`src/rtl/arith_pipe_pkg.sv`:
```
// Shared definitions for arith_pipe_unit: op encodings and the operation evaluator.
// Build option: ARITH_PIPE_SAT_EN makes add/sub saturate instead of wrapping.
package arith_pipe_pkg;

  localparam logic [1:0] OP_ADD = 2'b00;
  localparam logic [1:0] OP_SUB = 2'b01;
  localparam logic [1:0] OP_AND = 2'b10;
  localparam logic [1:0] OP_XOR = 2'b11;

  // Widest operand supported; callers zero-extend and keep the low W bits.
  localparam int unsigned MAX_W = 64;
  localparam int unsigned IDX_W = 7;

  // Returns {ovf, y} with y in the low MAX_W bits, masked to w bits.
  function automatic logic [MAX_W:0] alu_eval(input logic [MAX_W-1:0] a,
                                               input logic [MAX_W-1:0] b,
                                               input logic [1:0]       op,
                                               input int unsigned      w);
    logic [MAX_W:0]   sum;
    logic [MAX_W-1:0] diff;
    logic [MAX_W-1:0] mask;
    logic [MAX_W-1:0] y;
    logic             ovf;
    mask = (w >= MAX_W) ? '1 : ((MAX_W'(1) << w) - MAX_W'(1));
    sum  = {1'b0, a} + {1'b0, b};
    diff = a - b;
    y    = '0;
    ovf  = 1'b0;
    case (op)
      OP_ADD: begin
        y   = sum[MAX_W-1:0] & mask;
        ovf = sum[IDX_W'(w)];
`ifdef ARITH_PIPE_SAT_EN
        if (ovf) y = mask;
`endif
      end
      OP_SUB: begin
        y   = diff & mask;
        ovf = (a < b);
`ifdef ARITH_PIPE_SAT_EN
        if (ovf) y = '0;
`endif
      end
      OP_AND:  y = a & b;
      default: y = a ^ b;
    endcase
    return {ovf, y};
  endfunction

endpackage

```
`src/rtl/arith_pipe_unit_if.sv`:
```
// Operand/result handshake bundle for arith_pipe_unit; slave is the unit side.
interface arith_pipe_unit_if #(
  parameter int unsigned W     = 12,
  parameter int unsigned CNT_W = 16
);
  logic             flush;
  logic             in_valid;
  logic             in_ready;
  logic [1:0]       op;
  logic [W-1:0]     a;
  logic [W-1:0]     b;
  logic             out_valid;
  logic             out_ready;
  logic [W-1:0]     y;
  logic             ovf;
  logic [CNT_W-1:0] out_count;

  modport master (
    output flush, in_valid, op, a, b, out_ready,
    input  in_ready, out_valid, y, ovf, out_count
  );

  modport slave (
    input  flush, in_valid, op, a, b, out_ready,
    output in_ready, out_valid, y, ovf, out_count
  );
endinterface

```
`src/rtl/arith_pipe_stage.sv`:
```
// One pipeline slot: valid bit plus {ovf, y} payload, loaded on in_adv, drained on out_adv.
module arith_pipe_stage #(
  parameter int unsigned DW = 13
) (
  input  logic          clk,
  input  logic          rst_n,
  input  logic          flush_i,
  input  logic          in_adv_i,
  input  logic          out_adv_i,
  input  logic [DW-1:0] d_i,
  output logic          v_o,
  output logic [DW-1:0] q_o
);

  logic          v_d, v_q;
  logic [DW-1:0] q_d, q_q;

  // Load wins over drain so a simultaneous refill keeps the slot occupied.
  always_comb begin
    v_d = v_q;
    q_d = q_q;
    if (flush_i) begin
      v_d = 1'b0;
    end else if (in_adv_i) begin
      v_d = 1'b1;
      q_d = d_i;
    end else if (out_adv_i) begin
      v_d = 1'b0;
    end
  end

  always_ff @(posedge clk or negedge rst_n) begin
    if (!rst_n) begin
      v_q <= 1'b0;
      q_q <= '0;
    end else begin
      v_q <= v_d;
      q_q <= q_d;
    end
  end

  assign v_o = v_q;
  assign q_o = q_q;

endmodule

```
`src/rtl/arith_pipe_unit.sv`:
```
// STAGES-deep two-operand arithmetic pipeline with valid/ready, flush and result counter.
// Build option: ARITH_PIPE_SAT_EN (saturating add/sub, handled in arith_pipe_pkg).
module arith_pipe_unit
  import arith_pipe_pkg::*;
#(
  parameter int unsigned W      = 12,
  parameter int unsigned STAGES = 2,
  parameter int unsigned CNT_W  = 16
) (
  input logic              clk,
  input logic              rst_n,
  arith_pipe_unit_if.slave bus
);

  localparam int unsigned DW   = W + 1;
  localparam int unsigned LAST = STAGES - 1;

  logic [STAGES-1:0] v_q;
  logic [STAGES-1:0] adv;
  logic [DW-1:0]     stage_q [STAGES];
  logic [MAX_W:0]    res;
  logic [DW-1:0]     eval;
  logic              drain;
  logic              accept;
  logic [CNT_W-1:0]  cnt_d, cnt_q;

  always_comb begin
    res  = alu_eval(MAX_W'(bus.a), MAX_W'(bus.b), bus.op, W);
    eval = {res[MAX_W], W'(res)};
  end

  assign drain       = bus.out_ready & ~bus.flush;
  assign bus.in_ready = ~bus.flush & (~v_q[0] | adv[0]);
  assign accept      = bus.in_valid & bus.in_ready;

  for (genvar k = 0; k < STAGES; k++) begin : g_stage
    logic          in_adv;
    logic [DW-1:0] d;

    // Unrolled ready chain: a stage moves if any later slot is empty or the tail drains.
    if (k == LAST) begin : g_tail
      assign adv[k] = v_q[k] & drain;
    end else begin : g_mid
      assign adv[k] = v_q[k] & (~(&v_q[LAST:k+1]) | drain);
    end

    if (k == 0) begin : g_head
      assign in_adv = accept;
      assign d      = eval;
    end else begin : g_body
      assign in_adv = adv[k-1];
      assign d      = stage_q[k-1];
    end

    arith_pipe_stage #(.DW(DW)) u_stage (
      .clk       (clk),
      .rst_n     (rst_n),
      .flush_i   (bus.flush),
      .in_adv_i  (in_adv),
      .out_adv_i (adv[k]),
      .d_i       (d),
      .v_o       (v_q[k]),
      .q_o       (stage_q[k])
    );
  end

  // Completed-handshake counter; survives flush, wraps naturally.
  always_comb begin
    cnt_d = cnt_q + CNT_W'(adv[LAST]);
  end

  always_ff @(posedge clk or negedge rst_n) begin
    if (!rst_n) cnt_q <= '0;
    else        cnt_q <= cnt_d;
  end

  assign bus.out_valid = v_q[LAST] & ~bus.flush;
  assign bus.y         = stage_q[LAST][W-1:0];
  assign bus.ovf       = stage_q[LAST][W];
  assign bus.out_count = cnt_q;

endmodule
```
`src/flat_wrapper.sv`:
```
// flat-port wrapper written by rule: the top's interface ports become plain ports
module arith_pipe_unit_flat import arith_pipe_pkg::*;
#(
  parameter int unsigned W      = 12,
  parameter int unsigned STAGES = 2,
  parameter int unsigned CNT_W  = 16
)
  (clk, rst_n, bus_flush, bus_in_valid, bus_op, bus_a, bus_b, bus_out_ready, bus_in_ready, bus_out_valid, bus_y, bus_ovf, bus_out_count);
  arith_pipe_unit_if #(.W(W), .CNT_W(CNT_W)) bus_i ();
  input logic clk;
  input logic rst_n;
  input wire logic [$bits(bus_i.flush)-1:0] bus_flush;
  input wire logic [$bits(bus_i.in_valid)-1:0] bus_in_valid;
  input wire logic [$bits(bus_i.op)-1:0] bus_op;
  input wire logic [$bits(bus_i.a)-1:0] bus_a;
  input wire logic [$bits(bus_i.b)-1:0] bus_b;
  input wire logic [$bits(bus_i.out_ready)-1:0] bus_out_ready;
  output wire logic [$bits(bus_i.in_ready)-1:0] bus_in_ready;
  output wire logic [$bits(bus_i.out_valid)-1:0] bus_out_valid;
  output wire logic [$bits(bus_i.y)-1:0] bus_y;
  output wire logic [$bits(bus_i.ovf)-1:0] bus_ovf;
  output wire logic [$bits(bus_i.out_count)-1:0] bus_out_count;
  assign bus_i.flush = bus_flush;
  assign bus_i.in_valid = bus_in_valid;
  assign bus_i.op = bus_op;
  assign bus_i.a = bus_a;
  assign bus_i.b = bus_b;
  assign bus_i.out_ready = bus_out_ready;
  assign bus_in_ready = bus_i.in_ready;
  assign bus_out_valid = bus_i.out_valid;
  assign bus_y = bus_i.y;
  assign bus_ovf = bus_i.ovf;
  assign bus_out_count = bus_i.out_count;
  arith_pipe_unit #(.W(W), .STAGES(STAGES), .CNT_W(CNT_W)) u_core (.clk(clk), .rst_n(rst_n), .bus(bus_i));
endmodule
```
`config.mk`:
```
export PLATFORM = asap7
export DESIGN_NAME = arith_pipe_unit_flat
export DESIGN_NICKNAME = d
export VERILOG_FILES = /design/src/rtl/arith_pipe_pkg.sv /design/src/rtl/arith_pipe_unit_if.sv /design/src/rtl/arith_pipe_stage.sv /design/src/rtl/arith_pipe_unit.sv /design/src/flat_wrapper.sv
export SDC_FILE = /design/constraint.sdc
export NUM_CORES = 1
export LEC_CHECK = 0
export BUFFER_PORTS_ARGS = -buffer_cell BUFx3_ASAP7_75t_R
export CORE_MARGIN = 1.5
export CORE_UTILIZATION = 37
export CORNER = BC
export CTS_BUF_LIST = BUFx8_ASAP7_75t_R
export DETAILED_ROUTE_END_ITERATION = 10
export RECOVER_POWER = 50
export SETUP_SLACK_MARGIN = 5.0
export SLEW_MARGIN = 40
export SYNTH_ARGS = -nofsm -noshare
export SYNTH_HDL_FRONTEND = slang
export SYNTH_SLANG_ARGS = --single-unit
```
`constraint.sdc`:
```
# times in ps, capacitances in fF
create_clock -name clk -period 484 [get_ports clk]
set_clock_uncertainty 5 [all_clocks]
set_input_delay 96.8 -clock clk [delete_from_list [all_inputs] [get_ports clk]]
set_output_delay 96.8 -clock clk [all_outputs]
set_load 1 [all_outputs]
```
==> impl_metrics.toml, run 1 <==
[power]
power_density_mw_per_mm2 = 7760
power_mw = 0.482
leakage_nw = 35.4
ir_drop_mv = 2.24

[cts]
htreeDepth = 2
cts_root_buf = "BUFx8"
cts_tree = "built"
ctsResizeCount = 0
clkTransAtPathRegs_ps = 12
cts_max_path_buffers = 2
clk_latency_ps = 36
hold_buffers = 0
cts_buffers = 5
cts_setup_buffers = 0
clkSinkCount = 44

[global_route]
grt_pass1_vias = 3386
grt_overflow = 0
gr-usage-all-layers_pct = 5.29
grt_max_degree = 45
grt_pass1_wl_um = 1600

[die]
dieWidth_um = 14.9
core_area_um2 = 138
die_y_um = 14.9
start_util_pct = 38.2
ios = 62
rows = 43
die-area_um2 = 223

[sta]
fmax_mhz = 3200
fin_tns_setup_ps = 0
rsz0062_at_grt = "false"
worst_slew_margin_rel_pct = 54.5
tightest_slew_ps = 146
slew_violations = 0
post-route-period-util_pct = 64.5
finalSetupViolCount = 0
period_minus_slack_ps = 312
hold_viol = 0

[setup_path]
worstReg2RegStart = "u_core.g_stage[1].u_stage.v_o"
endpoint_kind = "register"
r2r_cells = 7
rrSetupSlack_ps = 198
cp_max_fo = 6
worstPathRequired_ps = 501
arrival_ps = 329
cp-startpoint = "bus_out_ready"
worst_r2r_endpoint = "u_core.bus.out_count[15]"
crit_type = "input port to register"
crit_end = "u_core.bus.out_count[15]"
startpoint_type = "input port"

[logic_synthesis]
ys_types = 39
syn_area_um2 = 52.7
ys_ff_latch = 44
ys_seq_area_share_pct = 31.6
avgSynthCellArea_um2 = 0.131
ys_async_sr_fraction_pct = 100
yosysWarnings = 1
syn-instance-count = 402
synth_flop_cell = "DFFASRHQNx1"

[drt]
avgRoutedWirePerCell_um = 1.69
drtPass1Iterations = 2
wirelength_um = 976
vias_per_cell = 6.36
ant_nets = 0
vias = 3678
route.detailed.drc = 0
drtIter0Drc = 90

[hold_path]
hold_path_class = "register to register"

[finish]
mostFrequentLayoutCells = "59 x BUFx3, 56 x INVx1, 44 x DFFASRHQNx1, 44 x TIEHIx1"
num_antenna_cells = 0
finish.instance_area_um2 = 62.1
nets = 525
area_delta_synth_final_pct = 17.8
final_cell_count_no_fill = 578
drive_gt1_share_pct = 42.3
final_common_cell = "BUFx3"

[placed_design]
place.gp.congestion = 0.504
place.port_buffers = 61
dp_hpwl_um = 785
placed_cell_area_um2 = 60.9
dp.cells = 571

[status]
status = "completed"

[run]
maxCapViolCount = 0
==> report_power, final <==
| part | internal (mW) | total (mW) | switching [mW] |
|---|---|---|---|
| clock network | 0.0653 | 0.108 | 0.0430 |
| logic | 0.112 | 0.197 | 0.0857 |
| registers | 0.156 | 0.176 | 0.0197 |
| total | 0.333 | 0.482 | 0.148 |
==> critical path: stages <==
cell     delay [ps]
BUFx2            14
INVx1             6
OR4x1            37
OR4x1            40
OR5x1            51
OR4x1            34
OR2x2            23
NOR2x2            9
XNOR2x1          15
==> logic make-up (layout without fill, tap and decap cells) <==
family	Yosys count	after routing	share of synthesized area, %
flops	44	44	31.6
compound gates	107	107	23.5
simple gates	111	111	19.1
fa+ha+maj	17	17	4.51
buf+inv	78	125	7.72
xor+xnor	44	44	13.5
other cells	1	44	0.0830
==> per-layer routing <==
| metal | routed length (um) | track usage [%] |
|---|---|---|
| M7 | 0 | 0 |
| M5 | 35 | 1.56 |
| M6 | 0 | 0 |
| M2 | 420 | 12.5 |
| M3 | 455 | 10.1 |
| M4 | 64 | 1.66 |
==> registers in the layout (all words and copies together) (netlist names) <==
name	cells
u_core.g_stage.u_stage.v_o	2
u_core.bus.out_count	16
u_core.g_stage.u_stage.q_o	26
==> Yosys cell counts, types with 3 or more instances <==
library cell / n / area share, %
NOR2x1: 7 / 1.2
AND3x1: 16 / 2.7
OAI21x1: 6 / 1.3
AOI21x1: 8 / 1.8
INVx1: 56 / 4.6
OR3x1: 10 / 1.7
OA21x2: 32 / 6.2
AO32x1: 3 / 0.66
OR4x1: 4 / 0.77
AOI211x1: 3 / 1.0
XOR2x2: 11 / 3.3
OA211x2: 8 / 1.8
AO21x1: 26 / 4.3
BUFx2: 21 / 2.9
OR2x2: 10 / 1.7
XNOR2x1: 3 / 1.0
AO221x1: 9 / 2.5
MAJx2: 15 / 3.7
AND2x2: 25 / 4.1
XNOR2x2: 30 / 9.1
DFFASRHQNx1: 44 / 32
NAND2x1: 32 / 5.3
==> cell type report <==
cell class              instances  area [um^2]
repair buffers                 62         5.38
flip-flops and latches         44         16.7
well taps                      86         2.51
multi-input cells             279         31.9
tie cells                      44         1.92
inverters                      56         2.45
fillers                       736         75.8
clock buffers                   7         1.22
==> stage by stage <==
stage | hold slack (ps) | setup slack (ps) | util [%]
floorplan | 33.3 | 162 | -
global placement | 34.5 | 139 | 44.2
detailed placement | 35.0 | 138 | 44.2
CTS | 35.3 | 176 | 45.0
global route | 37.0 | 168 | 45.0
finish | 35.3 | 172 | 45.0
==> worst min path at each step <==
stage	cells past startpoint	from	slack, ps	to
final	1	u_core.bus.out_count[15]	35	u_core.bus.out_count[15]
after global routing	1	u_core.bus.out_count[15]	37	u_core.bus.out_count[15]
after CTS	1	u_core.bus.out_count[15]	35	u_core.bus.out_count[15]
after detailed placement	1	u_core.bus.out_count[15]	35	u_core.bus.out_count[15]
after global placement	1	u_core.bus.out_count[15]	34	u_core.bus.out_count[15]
after floorplan	1	u_core.bus.out_count[15]	33	u_core.bus.out_count[15]
Note: power is estimated with default switching activity, not from simulation.
==> inputs of run 2 (changes only) <==
Settings changed: ABC_AREA set to 1.
Clock period 484 ps to 300 ps, I/O delays scaled along.
==> impl_metrics.toml, run 2 <==
[drt]
route.detailed.drc = 0
maxUsedRoutingLayer = "M5"
vias_per_cell = 5.80
wl_m3_um = 428
vias = 3586
wirelength_um = 945
wl_m2_um = 426
drtIter0Drc = 72
ant_nets = 0
drtPass1Iterations = 2
wl_m4_um = 62
avgRoutedWirePerCell_um = 1.53

[setup_path]
critPathBufInv = 3
worstPathRequired_ps = 318
cpPeakStageDelay_ps = 27
cp_max_fo = 4
arrival_ps = 243
crit_type = "input port to register"
startpoint_type = "input port"
crit_path_cell_trace = "BUFx3 > NAND2x1 > INVx1 > FAx1 > MAJx2 > OAI21x1 > NAND2x1 > NAND2x1 > AOI21x1 > NOR2x1 > INVx1 > AOI21x1 > AOI21x1"
cpMaxStageDelayCell = "MAJx2"
crit_family = "adder cells"
endpoint_kind = "register"

[logic_synthesis]
syn_area_um2 = 53.7
synth-xor-area-share_pct = 9.56
synth_flop_cell = "DFFASRHQNx1"
avgSynthCellArea_um2 = 0.126
yosysWarnings = 1
synth_fa_ha_area_share_pct = 1.25
ys_ff_latch = 44
syn-instance-count = 425
synth.most_common_cell = "INVx1"
ys_types = 31
yosysTopAreaCell = "DFFASRHQNx1"
ys_async_sr_fraction_pct = 100
synth_comb_area_leader = "simple AND/OR/NAND/NOR gates"
yosys-top-cells-area = "DFFASRHQNx1 31%, NOR2x1 8.0%, XOR2x2 7.2%, AOI21x1 7.2%, NAND2x1 6.4%"
synthTopCellsByCount = "68 x INVx1, 49 x NOR2x1, 44 x DFFASRHQNx1"
synth_compound_area_share_pct = 24.7
ys_seq_area_share_pct = 31.1
synth.top_cell.area_share_pct = 31.1
synthSimpleGateAreaFrac_pct = 25.9

[finish]
final_cell_count_no_fill = 618
mostFrequentLayoutCells = "68 x INVx1, 53 x BUFx3, 50 x NOR2x1"
finish.instance_area_um2 = 63.7
area_delta_synth_final_pct = 18.7
drive_gt1_share_pct = 31.3
num_antenna_cells = 0
final_common_cell = "INVx1"
nets = 562
largest_reg_flops = 26

[cts]
cts_setup_buffers = 0
cts_buffers = 5
cts_tree = "built"
clk_latency_ps = 37
htreeDepth = 2
hold_buffers = 0
ctsResizeCount = 0
cts_max_path_buffers = 2
clkTransAtPathRegs_ps = 12
cts_root_buf = "BUFx8"
clkSinkCount = 44

[placed_design]
place.gp.congestion = 0.523
placed_cell_area_um2 = 62.9
dp.cells = 610
place.port_buffers = 61
dp_hpwl_um = 807

[die]
rows = 44
die_y_um = 15.0
start_util_pct = 37.7
ios = 62
dieWidth_um = 15.0
core_area_um2 = 142
die-area_um2 = 226

[power]
intPower_mw = 0.481
p_switching_mw = 0.260
leakage_nw = 34.9
pwr-share-seq_pct = 36.2
power_mw = 0.741
power_density_mw_per_mm2 = 11600
p_clk_share_pct = 22.4
p_sw_share_pct = 35.1
combPwrFrac_pct = 41.4
ir_drop_mv = 3.10

[sta]
finalSetupViolCount = 0
rsz0062_at_grt = "false"
fin_tns_setup_ps = 0
post-route-period-util_pct = 75.1
fmax_mhz = 4440
period_minus_slack_ps = 225
slew_violations = 0
hold_viol = 0
tightest_slew_ps = 141
worst_slew_margin_rel_pct = 55.8

[global_route]
grt_pass1_wl_um = 1550
grt_max_degree = 45
grt_overflow = 0
grt_pass1_vias = 3293
gr-usage-all-layers_pct = 5.12

[status]
status = "completed"

[hold_path]
hold_path_class = "input port to register"

[run]
maxCapViolCount = 0
run 2: cells by family after synthesis:
| kind of cell | Yosys count |
|---|---|
| buffers and inverters | 81 |
| other | 1 |
| AOI/OAI and AO/OA | 121 |
| xor gates and xnor gates | 32 |
| adders and majority gates | 4 |
| and+or+nand+nor | 142 |
| DFF | 44 |
run 2: worst reg2reg max path: cells and delay by family, from the launching register on:
family,cells,stage delay [ps]
DFF,1,45
and+or+nand+nor,6,134
xor gates and xnor gates,1,28
run 2: layout make-up:
| cell class | instances | area (um^2) |
|---|---|---|
| clock buffers | 6 | 1.05 |
| clock inverters | 2 | 0.117 |
| fillers | 780 | 78.7 |
| inverters | 74 | 3.41 |
| multi-input cells | 299 | 32.8 |
| flip-flops and latches | 44 | 16.7 |
| well taps | 88 | 2.57 |
| tie cells | 44 | 1.92 |
| repair buffers | 61 | 5.22 |
run 2: path summary, 6_finish.rpt:
path,cells after the start,to,startpoint,slack [ps]
max in group asynchronous,1,u_core.g_stage[0].u_stage.q_o[3],rst_n,219
max,13,u_core.g_stage[0].u_stage.q_o[10],bus_a[0],75
max reg2reg,7,u_core.bus.out_count[13],u_core.g_stage[1].u_stage.v_o,75
min reg2reg,1,u_core.g_stage[0].u_stage.q_o[4],u_core.g_stage[0].u_stage.q_o[4],36
min,2,u_core.g_stage[0].u_stage.v_o,bus_in_valid,34
min in group asynchronous,1,u_core.g_stage[1].u_stage.q_o[10],rst_n,44
run 2: through the flow:
step | util, % | hold slack, ps | worst slack (ps)
floorplan | - | 34.2 | 63.1
global placement | 44.2 | 35.5 | 37.4
detailed placement | 44.2 | 35.9 | 36.1
CTS | 45.0 | 33.1 | 74.2
global route | 44.8 | 33.8 | 64.7
finish | 44.8 | 34.2 | 74.6
run 2: power by group through the flow:
stage / logic [mW] / clock network (mW) / registers (mW)
floorplan: 0.230 / 0 / 0.270
global placement: 0.314 / 0 / 0.272
detailed placement: 0.315 / 0 / 0.273
CTS: 0.316 / 0.169 / 0.269
global route: 0.324 / 0.175 / 0.271
finish: 0.306 / 0.166 / 0.268
run 2: per-layer routing:
layer  vias to the layer above  global-route usage (%)
M4                          25                    1.52
M2                        1923                    12.5
M1                        1508                       -
M5                           0                    1.47
M3                         130                    9.54
M7                           -                       0
M6                           0                       0
==> inputs of run 3 (changes only) <==
Clock period 300 ps to 230 ps, I/O delays scaled along.
==> impl_metrics.toml, run 3 (synthesis gave the netlist of run 2 again) <==
[drt]
vias_per_cell = 5.78
vias = 3662
avgRoutedWirePerCell_um = 1.53
drtPass1Iterations = 3
wl_m4_um = 54
drtIter0Drc = 51
wirelength_um = 970
maxUsedRoutingLayer = "M5"
route.detailed.drc = 0
wl_m2_um = 441
ant_nets = 0
wl_m3_um = 447

[hold_path]
min_to = "u_core.g_stage[0].u_stage.v_o"
hp-start = "bus_in_valid"
hold_path_class = "input port to register"
whs_path_depth = 2

[run]
maxCapViolCount = 0

[setup_path]
startpoint_type = "register"
crit_path_cell_trace = "NOR2x1 > NAND3x2 > NOR3x2 > NAND3x2 > NOR3x2 > NAND3x1 > XOR2x2"
worstReg2RegStart = "u_core.g_stage[1].u_stage.v_o"
cpPeakStageDelay_ps = 45
rrSetupSlack_ps = 20
worst_r2r_endpoint = "u_core.bus.out_count[13]"
cp_max_fo = 4
cp-startpoint = "u_core.g_stage[1].u_stage.v_o"
r2r_cells = 7
critPathBufInv = 0
worstPathRequired_ps = 248
crit_family = "simple AND/OR/NAND/NOR gates"
arrival_ps = 228
endpoint_kind = "register"
cpMaxStageDelayCell = "DFFASRHQNx1"
crit_type = "register to register"

[die]
core_area_um2 = 142
start_util_pct = 37.7
die-area_um2 = 226
die_y_um = 15.0
ios = 62
dieWidth_um = 15.0
rows = 44

[sta]
post-route-period-util_pct = 91.4
rsz0062_at_grt = "false"
period_minus_slack_ps = 210
hold_viol = 0
finalSetupViolCount = 0
slew_violations = 0
worst_slew_margin_rel_pct = 51.6
fmax_mhz = 4760
tightest_slew_ps = 155

[finish]
area_delta_synth_final_pct = 21.3
fillerInstances = 771
num_antenna_cells = 0
multi_input_area_um2 = 32.9
seq_area_um2 = 16.7
final_common_cell = "INVx1"
nets = 578
fin_util_pct = 45.7
drive_gt1_share_pct = 33.5
mostFrequentLayoutCells = "68 x INVx1, 65 x BUFx3, 50 x NOR2x1"
largest_reg_flops = 26
finish.instance_area_um2 = 65.1

[cts]
clkSinkCount = 44
htreeDepth = 2
cts_setup_buffers = 0
hold_buffers = 0
cts_tree = "built"
clkTransAtPathRegs_ps = 13
cts_buffers = 5
ctsResizeCount = 0
clk_latency_ps = 37
cts_root_buf = "BUFx8"
cts_max_path_buffers = 2

[global_route]
grt_max_degree = 45
grt_pass1_vias = 3490
grt_pass1_wl_um = 1650
gr-usage-all-layers_pct = 5.41
grt_overflow = 0

[power]
leakage_nw = 36.0
power_density_mw_per_mm2 = 14900
ir_drop_mv = 4.74

[placed_design]
place.port_buffers = 61
place.gp.congestion = 0.517
placed_cell_area_um2 = 64.3
dp_hpwl_um = 837

[status]
status = "completed"
==> run 3: worst max-delay path by stage <==
stage / to / slack [ps] / cells past startpoint
after floorplan: u_core.g_stage[0].u_stage.q_o[10] / 7 / 12
after global placement: u_core.g_stage[0].u_stage.q_o[10] / -10 / 13
after detailed placement: u_core.g_stage[0].u_stage.q_o[10] / -12 / 13
after CTS: bus_in_ready / 20 / 4
after global routing: u_core.bus.out_count[13] / 11 / 7
final: u_core.bus.out_count[13] / 20 / 7
==> run 3: where the power goes <==
part,internal (mW),switching [mW],leakage [nW]
combinational,0.206,0.213,30.0
sequential,0.310,0.0367,5.07
clock,0.105,0.101,0.908
total,0.621,0.351,36.0
==> run 3: layout make-up <==
cell class	instances	share of cell area [%]
multi-input cells	299	50.5
flip-flops and latches	44	25.6
repair buffers	77	10.1
inverters	74	5.24
well taps	88	3.94
tie cells	44	2.95
clock buffers	5	1.34
clock inverters	3	0.336
==> run 3: layer usage <==
metal  vias up  track usage [%]
M1        1539                -
M2        1974             13.2
M3         124             10.3
M4          25             1.58
M5           0             1.29
M6           0                0
M7           -                0
==> run 3: worst register-to-register path: stages, from the launching register on <==
cell and delay, ps:
DFFASRHQNx1 45, NOR2x1 25, NAND3x2 20, NOR3x2 17, NAND3x2 22, NOR3x2 17, NAND3x1 18, XOR2x2 28
==> run 3: per-stage QoR <==
| step | setup WS (ps) | total power, mW | hold slack (ps) | instances | TNS (ps) |
|---|---|---|---|---|---|
| final | 19.9 | 0.972 | 20.9 | 634 | 0 |
| after global routing | 10.7 | 1.01 | 19.3 | 634 | 0 |
| after CTS | 20.4 | 0.990 | 18.4 | 634 | 0 |
| after detailed placement | -11.7 | 0.784 | 35.7 | 626 | -23.9 |
| after global placement | -9.85 | 0.779 | 35.5 | 626 | -18.3 |
| after floorplan | 7.09 | 0.652 | 24.1 | 468 | 0 |
